$ cat src/rtl/axi_burst_reader.sv
// Turns a word-count DRAM read request into 4 KB-safe AXI4 INCR read bursts and streams the returned words out.
// Optional AXI_RD_BSWAP_EN: byte-swap each returned word into host order before it is written out.
module axi_burst_reader #(
    parameter int ADDR_WIDTH = 32,
    parameter int DATA_WIDTH = 32,
    parameter int MAX_BURST  = 16
) (
    input  logic                  clk,
    input  logic                  rst,
    input  logic                  kick,
    output logic                  busy,
    input  logic [ADDR_WIDTH-1:0] read_addr,
    input  logic [31:0]           read_num,
    output logic [DATA_WIDTH-1:0] buf_dout,
    output logic                  buf_we,
    output logic                  err,
    output logic [ADDR_WIDTH-1:0] m_axi_araddr,
    output logic [7:0]            m_axi_arlen,
    output logic [2:0]            m_axi_arsize,
    output logic [1:0]            m_axi_arburst,
    output logic                  m_axi_arvalid,
    input  logic                  m_axi_arready,
    input  logic [DATA_WIDTH-1:0] m_axi_rdata,
    input  logic [1:0]            m_axi_rresp,
    input  logic                  m_axi_rlast,
    input  logic                  m_axi_rvalid,
    output logic                  m_axi_rready
);

    typedef enum logic [1:0] {IDLE, ADDR, DATA, NEXT} state_t;

    state_t                state, state_d;
    logic [ADDR_WIDTH-1:0] addr;
    logic [31:0]           remaining;
    logic [8:0]            beats, beat_cnt;
    logic [12:0]           room;
    logic [31:0]           beats_c;
    logic                  beat, last_beat, ar_hs;
    logic [DATA_WIDTH-1:0] rdata_fmt;
    logic                  unused_addr_lsb;

    assign unused_addr_lsb = &{1'b0, read_addr[1:0]};
    assign m_axi_arsize    = 3'b010;
    assign m_axi_arburst   = 2'b01;
    assign m_axi_rready    = (state == DATA);

`ifdef AXI_RD_BSWAP_EN
    assign rdata_fmt = {m_axi_rdata[7:0], m_axi_rdata[15:8], m_axi_rdata[23:16], m_axi_rdata[31:24]};
`else
    assign rdata_fmt = m_axi_rdata;
`endif

    // Burst length: bounded by what is left, MAX_BURST, and the words left before the next 4 KB page.
    always_comb begin
        room    = (13'd4096 - {1'b0, addr[11:0]}) >> 2;
        beats_c = 32'(MAX_BURST);
        if (32'(room) < beats_c)
            beats_c = 32'(room);
        if (remaining < beats_c)
            beats_c = remaining;
    end

    assign beat      = m_axi_rvalid & m_axi_rready;
    assign last_beat = (beat_cnt + 9'd1 == beats);
    assign ar_hs     = m_axi_arvalid & m_axi_arready;

    always_comb begin
        state_d = state;
        case (state)
            IDLE: if (kick && !busy && read_num != 32'd0) state_d = ADDR;
            ADDR: if (ar_hs) state_d = DATA;
            DATA: if (beat && (last_beat || m_axi_rlast)) state_d = NEXT;
            NEXT: state_d = (remaining == 32'(beats)) ? IDLE : ADDR;
            default: state_d = IDLE;
        endcase
    end

    always_ff @(posedge clk or negedge rst) begin
        if (!rst) state <= IDLE;
        else      state <= state_d;
    end

    always_ff @(posedge clk or negedge rst) begin
        if (!rst) begin
            busy          <= 1'b0;
            err           <= 1'b0;
            buf_we        <= 1'b0;
            buf_dout      <= '0;
            m_axi_arvalid <= 1'b0;
            m_axi_araddr  <= '0;
            m_axi_arlen   <= '0;
            addr          <= '0;
            remaining     <= '0;
            beats         <= '0;
            beat_cnt      <= '0;
        end else begin
            buf_we <= 1'b0;
            case (state)
                IDLE: begin
                    // A zero-length request leaves busy up for one cycle; kicks are ignored meanwhile.
                    if (busy) begin
                        busy <= 1'b0;
                    end else if (kick) begin
                        addr      <= {read_addr[ADDR_WIDTH-1:2], 2'b00};
                        remaining <= read_num;
                        busy      <= 1'b1;
                        err       <= 1'b0;
                    end
                end
                ADDR: begin
                    if (!m_axi_arvalid) begin
                        m_axi_arvalid <= 1'b1;
                        m_axi_araddr  <= addr;
                        m_axi_arlen   <= 8'(beats_c - 32'd1);
                        beats         <= beats_c[8:0];
                        beat_cnt      <= '0;
                    end else if (m_axi_arready) begin
                        m_axi_arvalid <= 1'b0;
                    end
                end
                DATA: begin
                    if (beat) begin
                        buf_dout <= rdata_fmt;
                        buf_we   <= 1'b1;
                        beat_cnt <= beat_cnt + 9'd1;
                        // rlast must coincide exactly with the expected final beat.
                        if (m_axi_rresp != 2'b00 || m_axi_rlast != last_beat)
                            err <= 1'b1;
                    end
                end
                NEXT: begin
                    addr      <= addr + (ADDR_WIDTH'(beats) << 2);
                    remaining <= remaining - 32'(beats);
                    if (remaining == 32'(beats))
                        busy <= 1'b0;
                end
                default: ;
            endcase
        end
    end

endmodule

$ cat config.mk
export PLATFORM = ihp-sg13g2
export DESIGN_NAME = axi_burst_reader
export DESIGN_NICKNAME = d
export VERILOG_FILES = /design/src/rtl/axi_burst_reader.sv
export SDC_FILE = /design/constraint.sdc
export NUM_CORES = 1
export LEC_CHECK = 0
export BUFFER_PORTS_ARGS = -buffer_cell sg13g2_buf_4
export CORE_ASPECT_RATIO = 1.75
export CORE_MARGIN = 35
export CORE_UTILIZATION = 55
export CTS_BUF_LIST = sg13g2_buf_16
export DETAILED_ROUTE_END_ITERATION = 8
export PLACE_DENSITY = 0.82
export SLEW_MARGIN = 15
export SYNTH_ARGS = -nofsm -noshare
export SYNTH_HDL_FRONTEND = slang
export SYNTH_SLANG_ARGS = --single-unit
$ cat constraint.sdc
create_clock -name clk -period 2.8 [get_ports clk]
set_clock_uncertainty 0.2 [all_clocks]
set_input_delay 0.56 -clock clk [delete_from_list [all_inputs] [get_ports clk]]
set_output_delay 0.56 -clock clk [all_outputs]
set_load 0.02 [all_outputs]
=== Word level (Yosys, flattened, before mapping) ===
Cells that the tools add are included.

* Word-level logic and storage cells: 85
* Bits of input ports: 104
* Flip-flop bits (word level): 160

* Eq/ne operators: 15
* Mux-type cells: 29
* Add/sub/neg operators: 5
* Reductions and logical operators: 19
* Magnitude comparators: 2
* Bitwise operators: 3

{| class="wikitable"
|+ Operators with widths
! operator !! number
|-
| 32-bit two-way mux || 4
|-
| 32-bit case mux with 2 select lines || 2
|-
| 32-bit by 11-bit adder with 32-bit output || 1
|-
| 32-bit by 9-bit == test with 1-bit output || 1
|-
| 32-bit by 11-bit < comparator with 1-bit output || 1
|-
| 32-bit nonzero test || 1
|-
| 32-bit by 9-bit subtractor with 32-bit output || 1
|-
| 9-bit two-way mux || 3
|-
| 9-bit case mux with 2 select lines || 1
|-
| 13-bit by 12-bit subtractor with 13-bit output, first input constant || 1
|-
| 1-bit two-way mux || 12
|-
| 2-bit inequality test, second input constant || 6
|-
| 11-bit by 5-bit < comparator with 1-bit output, second input constant || 1
|-
| 11-bit two-way mux || 1
|-
| 9-bit by 1-bit adder with 9-bit output, second input constant || 1
|-
| 9-bit == test || 1
|-
| 3-bit AND reduction || 3
|-
| 2-bit case mux with 4 select lines || 1
|-
| 2-bit nonzero test || 4
|-
| 8-bit by 1-bit subtractor with 8-bit output, second input constant || 1
|-
| 2-bit two-way mux || 3
|-
| 2-bit by 1-bit inequality test with 1-bit output, second input constant || 3
|-
| 2-bit AND reduction || 3
|-
| 5-bit AND reduction || 1
|-
| 10 further kinds || 16
|}

=== Logic depth before layout (Yosys ltp) ===
Gate-level depths: netlist of the first run.

* Word-level depth: 7
* Depth in mapped cells: 10
* Mapped depth without buffers: 7

=== Least setup slack after synthesis of the first run ===
Ideal clock, no wire load.

* Kind: input -> register
* From: input port kick
* To: register addr[16]
* Path buffers: 3
* Data arrival time: 1.467 ns
* Stages on the path: 8
* Setup slack: 1.005 ns
* Cells stage by stage: inv_1 -> nor3_1 -> nor2b_1 -> buf_1 -> buf_1 -> buf_1 -> a22oi_1 -> o21ai_1

* Cells in the longest elaborated chain, start to end: 2

{| class="wikitable"
|+ Ends and longest elaborated chain
! item !! line !! RTL
|-
| from (decl) || 10 || <nowiki>input logic kick,</nowiki>
|-
| 2-bit inequality test (no line) || -- ||
|-
| 3-bit AND reduction (no line) || -- ||
|-
| to (signal assigned) || 104 || <nowiki>addr <= {read_addr[ADDR_WIDTH-1:2], 2'b00};</nowiki>
|-
| to (signal assigned) || 132 || <nowiki>addr <= addr + (ADDR_WIDTH'(beats) << 2);</nowiki>
|-
| to (decl) || 33 || <nowiki>logic [ADDR_WIDTH-1:0] addr;</nowiki>
|}

No other way between the ends.
A chain may end at the register's enable or synchronous reset.

=== Worst setup path after layout of the first run ===
* From: register beats[1]
* To: register addr[12]

* Cells in the longest elaborated chain, start to end: 2

{| class="wikitable"
|+ Ends and longest elaborated chain
! item !! line !! RTL
|-
| from (decl) || 35 || <nowiki>logic [8:0] beats, beat_cnt;</nowiki>
|-
| from (signal assigned) || 115 || <nowiki>beats <= beats_c[8:0];</nowiki>
|-
| 32-bit by 11-bit adder with 32-bit output || 132 ||
|-
| 32-bit case mux with 2 select lines || 98 || <nowiki>case (state)</nowiki>
|}

No other way between the ends.

==> results of run 1 <==
worst max-delay path, stage by stage, from the launching register on:
cell and delay [ns]:
dfrbpq_1 0.19, buf_1 0.16, a21o_1 0.15, a221oi_1 0.13
a21oi_1 0.11, a221oi_1 0.42, nor3_2 0.15, buf_1 0.17
and4_1 0.13, nor4_1 0.19
registers in the layout, summed over array words and instances, names as in the netlist:
signal         cells
busy               1
m_axi_araddr      30
beat_cnt           9
buf_we             1
state              2
m_axi_arlen        5
err                1
remaining         32
beats              5
m_axi_arvalid      1
buf_dout          32
addr              30
cells in the mapped netlist, drive strengths merged:
master	number	share of area [%]
xnor2	11	1.1
nand2	78	3.8
dfrbpq	149	50
or4	5	0.49
and3	7	0.60
inv	33	1.2
nand3b	9	0.78
mux2	62	7.6
nor2b	10	0.62
and4	9	0.89
xor2	9	0.89
buf	88	4.8
or2	6	0.37
nor2	65	3.2
nand3	29	1.8
nand4	20	1.5
nor4	18	1.4
tielo	1	0.049
a221oi	23	2.3
a21oi	38	2.4
nor3	39	2.7
o21ai	82	5.1
or3	5	0.43
and2	25	1.5
nand2b	17	1.0
a21o	17	1.5
tiehi	1	0.049
a22oi	31	2.3
worst paths after layout:
path                                  startpoint               end  cells past startpoint
worst max-delay path                    beats[1]          addr[12]                      9
worst min-delay path            m_axi_araddr[24]  m_axi_araddr[24]                      2
worst max register to register          beats[1]          addr[12]                      9
worst min register to register  m_axi_araddr[24]  m_axi_araddr[24]                      2
max in group asynchronous                    rst     remaining[14]                      4
min in group asynchronous                    rst      buf_dout[23]                      2
power by group through the flow:
stage,combinational (mW),sequential (mW),clock (mW)
final,3.17,4.69,3.43
after global routing,3.45,4.77,3.55
after CTS,3.17,4.69,3.45
after detailed placement,3.13,4.70,0
after global placement,3.06,4.68,0
after floorplan,1.81,4.74,0
cell usage in the layout (no fill, tap or decap), types with 31 or more instances in the layout:
cell type | synthesis | routed
a21oi_1 | 36 | 36
mux2_1 | 62 | 62
inv_1 | 33 | 44
buf_4 | 6 | 178
nor2_1 | 64 | 64
nand2_1 | 78 | 78
dfrbpq_1 | 149 | 149
a22oi_1 | 31 | 31
buf_16 | 0 | 49
nor3_1 | 32 | 32
o21ai_1 | 82 | 82
buf_1 | 69 | 81
routing by layer:
metal	GRT usage [%]	wire length [um]
Metal3	12.8	16000
Metal5	0	0
Metal4	0.449	1800
Metal2	21.3	18300
cell families after synthesis:
| family | synth area share, % |
|---|---|
| buffers and inverters | 6.01 |
| flip-flops | 49.6 |
| AND/OR/NAND/NOR | 21.2 |
| other | 0.0985 |
| XOR/XNOR | 1.97 |
| multiplexers | 7.64 |
| AO/OA/AOI/OAI | 13.5 |
through the flow:
| stage | std cells | hold WS [ns] | area [um^2] | total power [mW] |
|---|---|---|---|---|
| final | 1127 | 0.0826 | 19600 | 11.3 |
| after global routing | 1127 | 0.0932 | 19600 | 11.8 |
| after CTS | 1127 | 0.0858 | 19600 | 11.3 |
| after detailed placement | 1067 | 0.0783 | 17300 | 7.83 |
| after global placement | 1067 | 0.0745 | 17300 | 7.73 |
| after floorplan | 892 | 0.0717 | 14800 | 6.55 |
area by class of cell:
type | count | area (um^2)
clock buffers | 49 | 2220
tie cells | 7 | 50.8
multi-input cells | 615 | 6530
inverters | 33 | 180
repair buffers | 263 | 3210
clock inverters | 11 | 59.9
fillers | 1086 | 6560
flip-flops and latches | 149 | 7300
==> flow_summary.toml, run 1 <==
[global_routing]
grt_first_pass_wirelength_um = 52900
grt_max_degree = 17
antenna_found_initial = 0
grtUsageTotal_pct = 8.43
grt_overflow = 0
grt_pass1_vias = 7234

[timing]
rsz0062_at_grt = "no"
fanout_violations = 1
min_period_over_period_pct = 78.2
fin_crit_ns = 2.19
tightest_slew_ns = 0.455
max_slew_margin_pct = 81.8
finalWorstSetupSlack_ns = 0.610
hold_violations = 0
setup_tns_ns = 0
timing.fmax_mhz = 457
slew_violations = 0
setup_viol = 0

[cells_and_area]
drive_gt1_share_pct = 21.5
num_antenna_cells = 0
nets = 1222
post-route-util_pct = 74.9
syn_to_final_growth_pct = 32.7

[power]
clkPwrFrac_pct = 30.4
power_frac_comb_pct = 28.0
powerDensity_mw_per_mm2 = 577
p_switching_mw = 3.10
cellLeakagePower_nw = 592
seq_power_share_pct = 41.6
ir_worst_vdd_mv = 14.0
swShare_pct = 27.5
p_int_mw = 8.19

[worst_setup_path]
critPathArrivalTime_ns = 2.10
worstSetupPathType = "flip-flop to flip-flop"
startpoint_type = "flip-flop"
critPathMaxFanout = 7
critPathCaptureType = "flip-flop"
crit_required_ns = 2.71
r2r_setup_slack_ns = 0.61

[synth]
synth.distinct_cells = 34
syn_area_per_cell_um2 = 16.6
synth-seq-cells = 149
synthCells = 887
ys_warn_count = 1
ys_seq_area_share_pct = 49.6
synth_area_mm2 = 0.0147

[clock_tree]
cts_buffers = 49
clk_root_buffer_cell = "buf_16"
cts_tree = "built"
ctsHoldBuffers = 0
cts_setup_buffers = 0
cts.clk_slew.worst_paths_ns = 0.02
cts.repair.resized = 0
clock_sinks = 149
cts-htree-levels = 5
clk_path_buf_depth = 3
worstSkewPairLatency_ns = 0.30

[floorplanning]
die_h_um = 287
die_w_um = 194
n_tap_cell = 0
start_util_pct = 56.4
rows = 56
core_area_mm2 = 0.0261
die_area_mm2 = 0.0555
boundaryPins = 186

[status]
violations = "fanout limit"
status = "finished, violations left"

[routing]
vias = 7452
routed_via_density = 6.61
firstDrtPassIters = 5
ant_nets = 0
remaining_drc_errors = 0
routed_wl_um = 36100
post_drt_wl_per_cell_um = 32.0
initialDrtViolationCount = 497

[place]
gp_congestion = 0.573
dp_slack_ns = 0.676
dpl.hpwl_um = 28600
port_buffers = 176

[min_path]
hp-class = "flip-flop to flip-flop"

[flow_run]
cap_violations = 0
Note: power is estimated with default switching activity, not from simulation.
==> run 2, diff against run 1 <==
--- a/config.mk
+++ b/config.mk
@@ -5,13 +5,14 @@
 export SDC_FILE = /design/constraint.sdc
 export NUM_CORES = 1
 export LEC_CHECK = 0
+export ABC_AREA = 1
 export BUFFER_PORTS_ARGS = -buffer_cell sg13g2_buf_4
 export CORE_ASPECT_RATIO = 1.75
 export CORE_MARGIN = 35
-export CORE_UTILIZATION = 55
+export CORE_UTILIZATION = 50
 export CTS_BUF_LIST = sg13g2_buf_16
 export DETAILED_ROUTE_END_ITERATION = 8
-export PLACE_DENSITY = 0.82
+export PLACE_DENSITY = 0.79
 export SLEW_MARGIN = 15
 export SYNTH_ARGS = -nofsm -noshare
 export SYNTH_HDL_FRONTEND = slang
==> constraint.sdc (replaced) <==
create_clock -name clk -period 2 [get_ports clk]
set_clock_uncertainty 0.2 [all_clocks]
set_input_delay 0.4 -clock clk [delete_from_list [all_inputs] [get_ports clk]]
set_output_delay 0.4 -clock clk [all_outputs]
set_load 0.02 [all_outputs]
==> run 2 against run 1 <==
The flow finishes with violations (fanout limit, setup timing). Worst setup slack worse by 1.0 ns. Cell area up 9.9%. Register-to-register slack worse by 1.0 ns. Via count up 17%. Count of clock-buffer cells in the layout unchanged. Critical path type unchanged. Critical endpoint is now remaining[28]. Total power up 53%. Sequential share of layout area down 3.3 points. Combinational power up 82%.
==> flow_summary.toml, run 2 <==
[timing]
setup_viol = 48
min_period_over_period_pct = 120
max_slew_margin_pct = 84.0
fin_crit_ns = 2.40
slew_violations = 0
finalWorstSetupSlack_ns = -0.405
timing.fmax_mhz = 416
tightest_slew_ns = 0.402
hold_violations = 0
rsz0062_at_grt = "yes"
fanout_violations = 1

[synth]
yosysTopAreaCellShare_pct = 51.3
syn_area_per_cell_um2 = 15.4
synthMostInstantiatedCell = "dfrbpq_1"
synth-seq-cells = 149
synth_area_mm2 = 0.0142
yosys-top-cells-area = "dfrbpq_1, nand2_1, o21ai_1"
ys_warn_count = 1
ys_seq_area_share_pct = 51.3
netlist.top_cell.by_area = "dfrbpq_1"
synth_common_cells = "dfrbpq_1, nand2_1, inv_1"
ys.flop_type = "dfrbpq_1"
synthCells = 922
synth.distinct_cells = 33

[clock_tree]
ctsHoldBuffers = 0
clk_path_buf_depth = 3
clk_root_buffer_cell = "buf_16"
cts-htree-levels = 5
clock_sinks = 149
cts_tree = "built"
worstSkewPairLatency_ns = 0.29
cts.clk_slew.worst_paths_ns = 0.02
cts_buffers = 49

[worst_setup_path]
cpPeakStageDelay_ns = 0.18
r2r_end = "remaining[28]"
reg2reg_depth = 23
critPathCaptureType = "flip-flop"
worstSetupPathType = "flip-flop to flip-flop"
critPathMaxFanout = 3
path_depth = 23
critical_path.slowest_cell = "dfrbpq_2"
r2r_setup_slack_ns = -0.40
startpoint_type = "flip-flop"
critPathArrivalTime_ns = 2.36
cp_cell_sequence = "buf_2, xor2_1, nor2_2, a21oi_2, nand2_2, nand2_2, a21oi_2, o21ai_1, nand2_2, buf_1, inv_2, nand2_2, nor2_2, inv_2, nor2_2, inv_2, nor2_2, nand3_1, nor2b_1, inv_1, a21oi_2, a22oi_1, nand2b_1"
crit_required_ns = 1.96
timing.rr.start = "beats[1]"
path_buf_inv = 6
cp_top_family = "simple AND/OR/NAND/NOR gates"

[status]
violations = "fanout limit, setup timing"
status = "finished, violations left"

[cells_and_area]
syn_to_final_growth_pct = 51.0
final_common_cell = "buf_1"
fill_cells = 1078
final-seq-area_mm2 = 0.00732
multiInputGateArea_mm2 = 0.00628
design_area_mm2 = 0.0215
reg.largest.list = "buf_dout: 32 flops, remaining: 32 flops"
most-common-layout-cells = "buf_1, buf_4, dfrbpq_1, nand2_1, inv_1"
num_antenna_cells = 0
nets = 1520
drive_gt1_share_pct = 27.4

[routing]
routed_via_density = 6.12
routed_wl_um = 43300
ant_nets = 0
post_drt_wl_per_cell_um = 30.4
vias = 8723
firstDrtPassIters = 7
remaining_drc_errors = 0
initialDrtViolationCount = 675

[power]
cellLeakagePower_nw = 615
finalPower_mw = 17.2
ir_worst_vdd_mv = 15.0
powerDensity_mw_per_mm2 = 802

[global_routing]
grt_max_degree = 17
grtUsageTotal_pct = 9.40
grt_overflow = 0
grt_first_pass_wirelength_um = 61300
grt_pass1_vias = 8319
antenna_found_initial = 0

[min_path]
worstHoldEndpoint = "err"
worstHoldStart = "err"
whs_path_depth = 2
hp-class = "flip-flop to flip-flop"

[floorplanning]
n_tap_cell = 0
core_area_mm2 = 0.0279
die_w_um = 198
boundaryPins = 186
die_area_mm2 = 0.0579
die_h_um = 293
rows = 58
start_util_pct = 51.0

[place]
gp_congestion = 0.550
dpl_cell_area_mm2 = 0.0180
dpl.hpwl_um = 29100
port_buffers = 176

[flow_run]
cap_violations = 0
run 2: changes by cell type in the layout (fill, tap and decap cells not counted), moves of 27 or more:
cell	before	now
buf_1	81	263
buf_2	4	43
inv_1	44	96
nand2_1	78	111
nand2_2	0	31
nor3_1	32	5
run 2: per-layer routing:
metal / track usage [%] / vias up / wire [um]
Metal5: 0 / - / 29
Metal4: 1.58 / 9 / 4180
Metal3: 13.1 / 500 / 17000
Metal2: 24.3 / 4037 / 22100
Metal1: - / 4177 / -
run 2: how the worst max path moves through the flow:
stage               slack (ns)      from            end
global route             -0.57  beats[1]  remaining[26]
floorplan                -0.32  beats[0]       addr[30]
finish                   -0.40  beats[1]  remaining[28]
detailed placement       -0.26  beats[1]  remaining[27]
global placement         -0.20  beats[1]  remaining[27]
CTS                      -0.17  beats[1]       addr[30]
run 2: cell type report:
cell class	instances	area share (%)
sequential	149	34.0
multi-input combinational	617	29.2
timing repair buffer	488	23.1
clock buffer	49	10.3
inverter	104	2.83
clock inverter	11	0.279
tie	7	0.236
run 2: power by group:
group	switching, mW	internal, mW
logic	3.22	2.55
clock network	1.30	3.56
registers	0.631	5.97
total	5.15	12.1
run 2: cells by family after synthesis:
family                    count (synthesis)  share of synthesized area, %
and+or+nand+nor                         342                          19.6
other                                     2                         0.102
AOI/OAI and AO/OA                       204                          14.1
buffers and inverters                   154                          6.76
xor gates and xnor gates                 35                          3.57
muxes                                    36                          4.59
DFF                                     149                          51.3
run 2: per-stage QoR:
stage	instances	setup slack [ns]	util (%)	TNS [ns]	hold WS (ns)
2_1_floorplan	927	-0.320	-	-3.52	0.0679
3_3_place_gp	1256	-0.201	64.6	-2.94	0.0783
3_5_place_dp	1256	-0.259	64.6	-5.08	0.0837
4_1_cts	1415	-0.172	76.1	-3.04	0.0867
5_1_grt	1425	-0.567	77.1	-17.95	0.0720
6_report	1425	-0.405	77.1	-11.10	0.101
run 2: what timing repair did:
action                                  CTS  global route
pin swaps                                31            44
setup buffers                           107            55
resized for setup                        52            63
endpoints found under the setup margin   39            60
run 2: tightest hold or removal path, cell delays in order (launching register included):
cell and delay (ns):
dfrbpq_1 0.18, inv_1 0.04, a21oi_1 0.05
==> run 3, diff against run 2 <==
--- a/config.mk
+++ b/config.mk
@@ -13,6 +13,7 @@
 export CTS_BUF_LIST = sg13g2_buf_16
 export DETAILED_ROUTE_END_ITERATION = 8
 export PLACE_DENSITY = 0.79
+export REMOVE_ABC_BUFFERS = 1
 export SLEW_MARGIN = 15
 export SYNTH_ARGS = -nofsm -noshare
 export SYNTH_HDL_FRONTEND = slang
==> run 3 against run 2 <==
The flow still finishes with violations (fanout limit, setup timing). Via count increased by 1.4%. Critical path depth decreased by 7. Hold slack worse by 0.0049 ns. Register-to-register slack got worse by 0.19 ns. First-iteration DRC count down 2.1%.
==> flow_summary.toml, run 3 (synthesis gave the netlist of run 2 again) <==
[cells_and_area]
num_antenna_cells = 0
nets = 1526
syn_to_final_growth_pct = 52.9
fill_cells = 1061
drive_gt1_share_pct = 28.4
final-seq-area_mm2 = 0.00731
post-route-util_pct = 78.1
final_common_cell = "buf_1"
most-common-layout-cells = "buf_1, buf_4, dfrbpq_1, nand2_1, inv_1"
reg.largest.list = "buf_dout: 32 flops, remaining: 32 flops"
multiInputGateArea_mm2 = 0.00631

[floorplanning]
boundaryPins = 186
n_tap_cell = 0
core_area_mm2 = 0.0279
die_area_mm2 = 0.0579
die_w_um = 198
die_h_um = 293
rows = 58
start_util_pct = 51.0

[routing]
remaining_drc_errors = 0
initialDrtViolationCount = 661
vias = 8846
post_drt_wl_per_cell_um = 30.7
ant_nets = 0
firstDrtPassIters = 5
routed_via_density = 6.18
routed_wl_um = 44000

[timing]
tightest_slew_ns = 0.399
slew_violations = 0
fin_crit_ns = 2.59
fanout_violations = 1
min_period_over_period_pct = 130
finalWorstSetupSlack_ns = -0.594
setup_viol = 48
rsz0062_at_grt = "yes"
hold_violations = 0
timing.fmax_mhz = 386
max_slew_margin_pct = 84.1
hold_slack_ns = 0.0963

[clock_tree]
cts_buffers = 49
clk_root_buffer_cell = "buf_16"
clk_path_buf_depth = 3
cts_tree = "built"
clock_sinks = 149
worstSkewPairLatency_ns = 0.30
cts.clk_slew.worst_paths_ns = 0.02
cts-htree-levels = 5

[place]
dp_slack_ns = -0.261
port_buffers = 176
dpl.hpwl_um = 28900
gp_congestion = 0.545

[status]
status = "finished, violations left"
violations = "fanout limit, setup timing"

[power]
p_int_mw = 12.2
p_switching_mw = 5.23
swShare_pct = 29.9
powerDensity_mw_per_mm2 = 802
ir_worst_vdd_mv = 9.03
clkPwrFrac_pct = 27.8
seq_power_share_pct = 37.9
cellLeakagePower_nw = 605
power_frac_comb_pct = 34.3

[global_routing]
antenna_found_initial = 0
grt_max_degree = 17
grt_overflow = 0
grt_pass1_vias = 8585
grtUsageTotal_pct = 9.81
grt_first_pass_wirelength_um = 64200

[worst_setup_path]
reg2reg_depth = 16
crit_required_ns = 1.94
startpoint_type = "flip-flop"
critPathMaxFanout = 5
critPathArrivalTime_ns = 2.53
critPathCaptureType = "flip-flop"
worstSetupPathType = "flip-flop to flip-flop"

[flow_run]
cap_violations = 0

[min_path]
hp-class = "primary input to flip-flop"
whs_path_depth = 2
run 3: what timing repair did:
item | 4_1_cts | 5_1_grt
gates resized for setup | 62 | 99
setup buffers | 182 | 44
setup endpoints to repair | 40 | 64
pin swaps | 32 | 63
hold buffers | 0 | 0
run 3: final timing paths:
| kind | start | end | slack [ns] |
|---|---|---|---|
| worst max-delay path | addr[3] | addr[26] | -0.59 |
| worst min-delay path | m_axi_rdata[14] | buf_dout[14] | 0.1 |
| min in group asynchronous | rst | addr[13] | 0.13 |
| worst min register to register | beat_cnt[6] | beat_cnt[6] | 0.1 |
| worst max register to register | addr[3] | addr[26] | -0.59 |
| max in group asynchronous | rst | remaining[15] | 0.91 |
run 3: per-stage QoR:
step	std cells	power [mW]	instance area, um^2	setup TNS, ns
after floorplan	877	9.22	13900	-90.08
after global placement	1246	11.3	17900	-4.36
after detailed placement	1246	11.5	17900	-6.23
after CTS	1468	17.0	21600	-6.90
after global routing	1431	18.3	21800	-23.86
final	1431	17.4	21800	-15.68
run 3: power by group through the flow:
stage	clock, mW	combinational, mW	sequential [mW]
after floorplan	0	2.41	6.81
after CTS	4.86	5.62	6.56
after global placement	0	4.83	6.51
final	4.86	5.98	6.61
after detailed placement	0	4.94	6.53
after global routing	5.01	6.55	6.71
run 3: final cells by class:
type / instances / share of cell area [%]
clock inverter: 11 / 0.275
timing repair buffer: 494 / 23.9
inverter: 104 / 2.81
tie: 7 / 0.233
multi-input combinational: 617 / 29.0
clock buffer: 49 / 10.2
sequential: 149 / 33.6
run 3: worst max-delay path, stage by stage, from the launching register on:
cell and delay (ns):
dfrbpq_2 0.21, nor2_2 0.06, o21ai_1 0.19, nand2_2 0.10, nand2_2 0.04, nand3_1 0.16, nand2_2 0.07, nand4_1 0.18
nor3_2 0.14, nand4_1 0.19, nor3_2 0.17, nand4_1 0.18, buf_2 0.15, nor2_2 0.07, nand3_1 0.12, xor2_1 0.13
o21ai_1 0.08
run 3: routing by layer:
metal	GRT usage [%]	routed length, um
Metal5	0	20
Metal4	2.07	5140
Metal3	12.5	16000
Metal2	26.5	22800
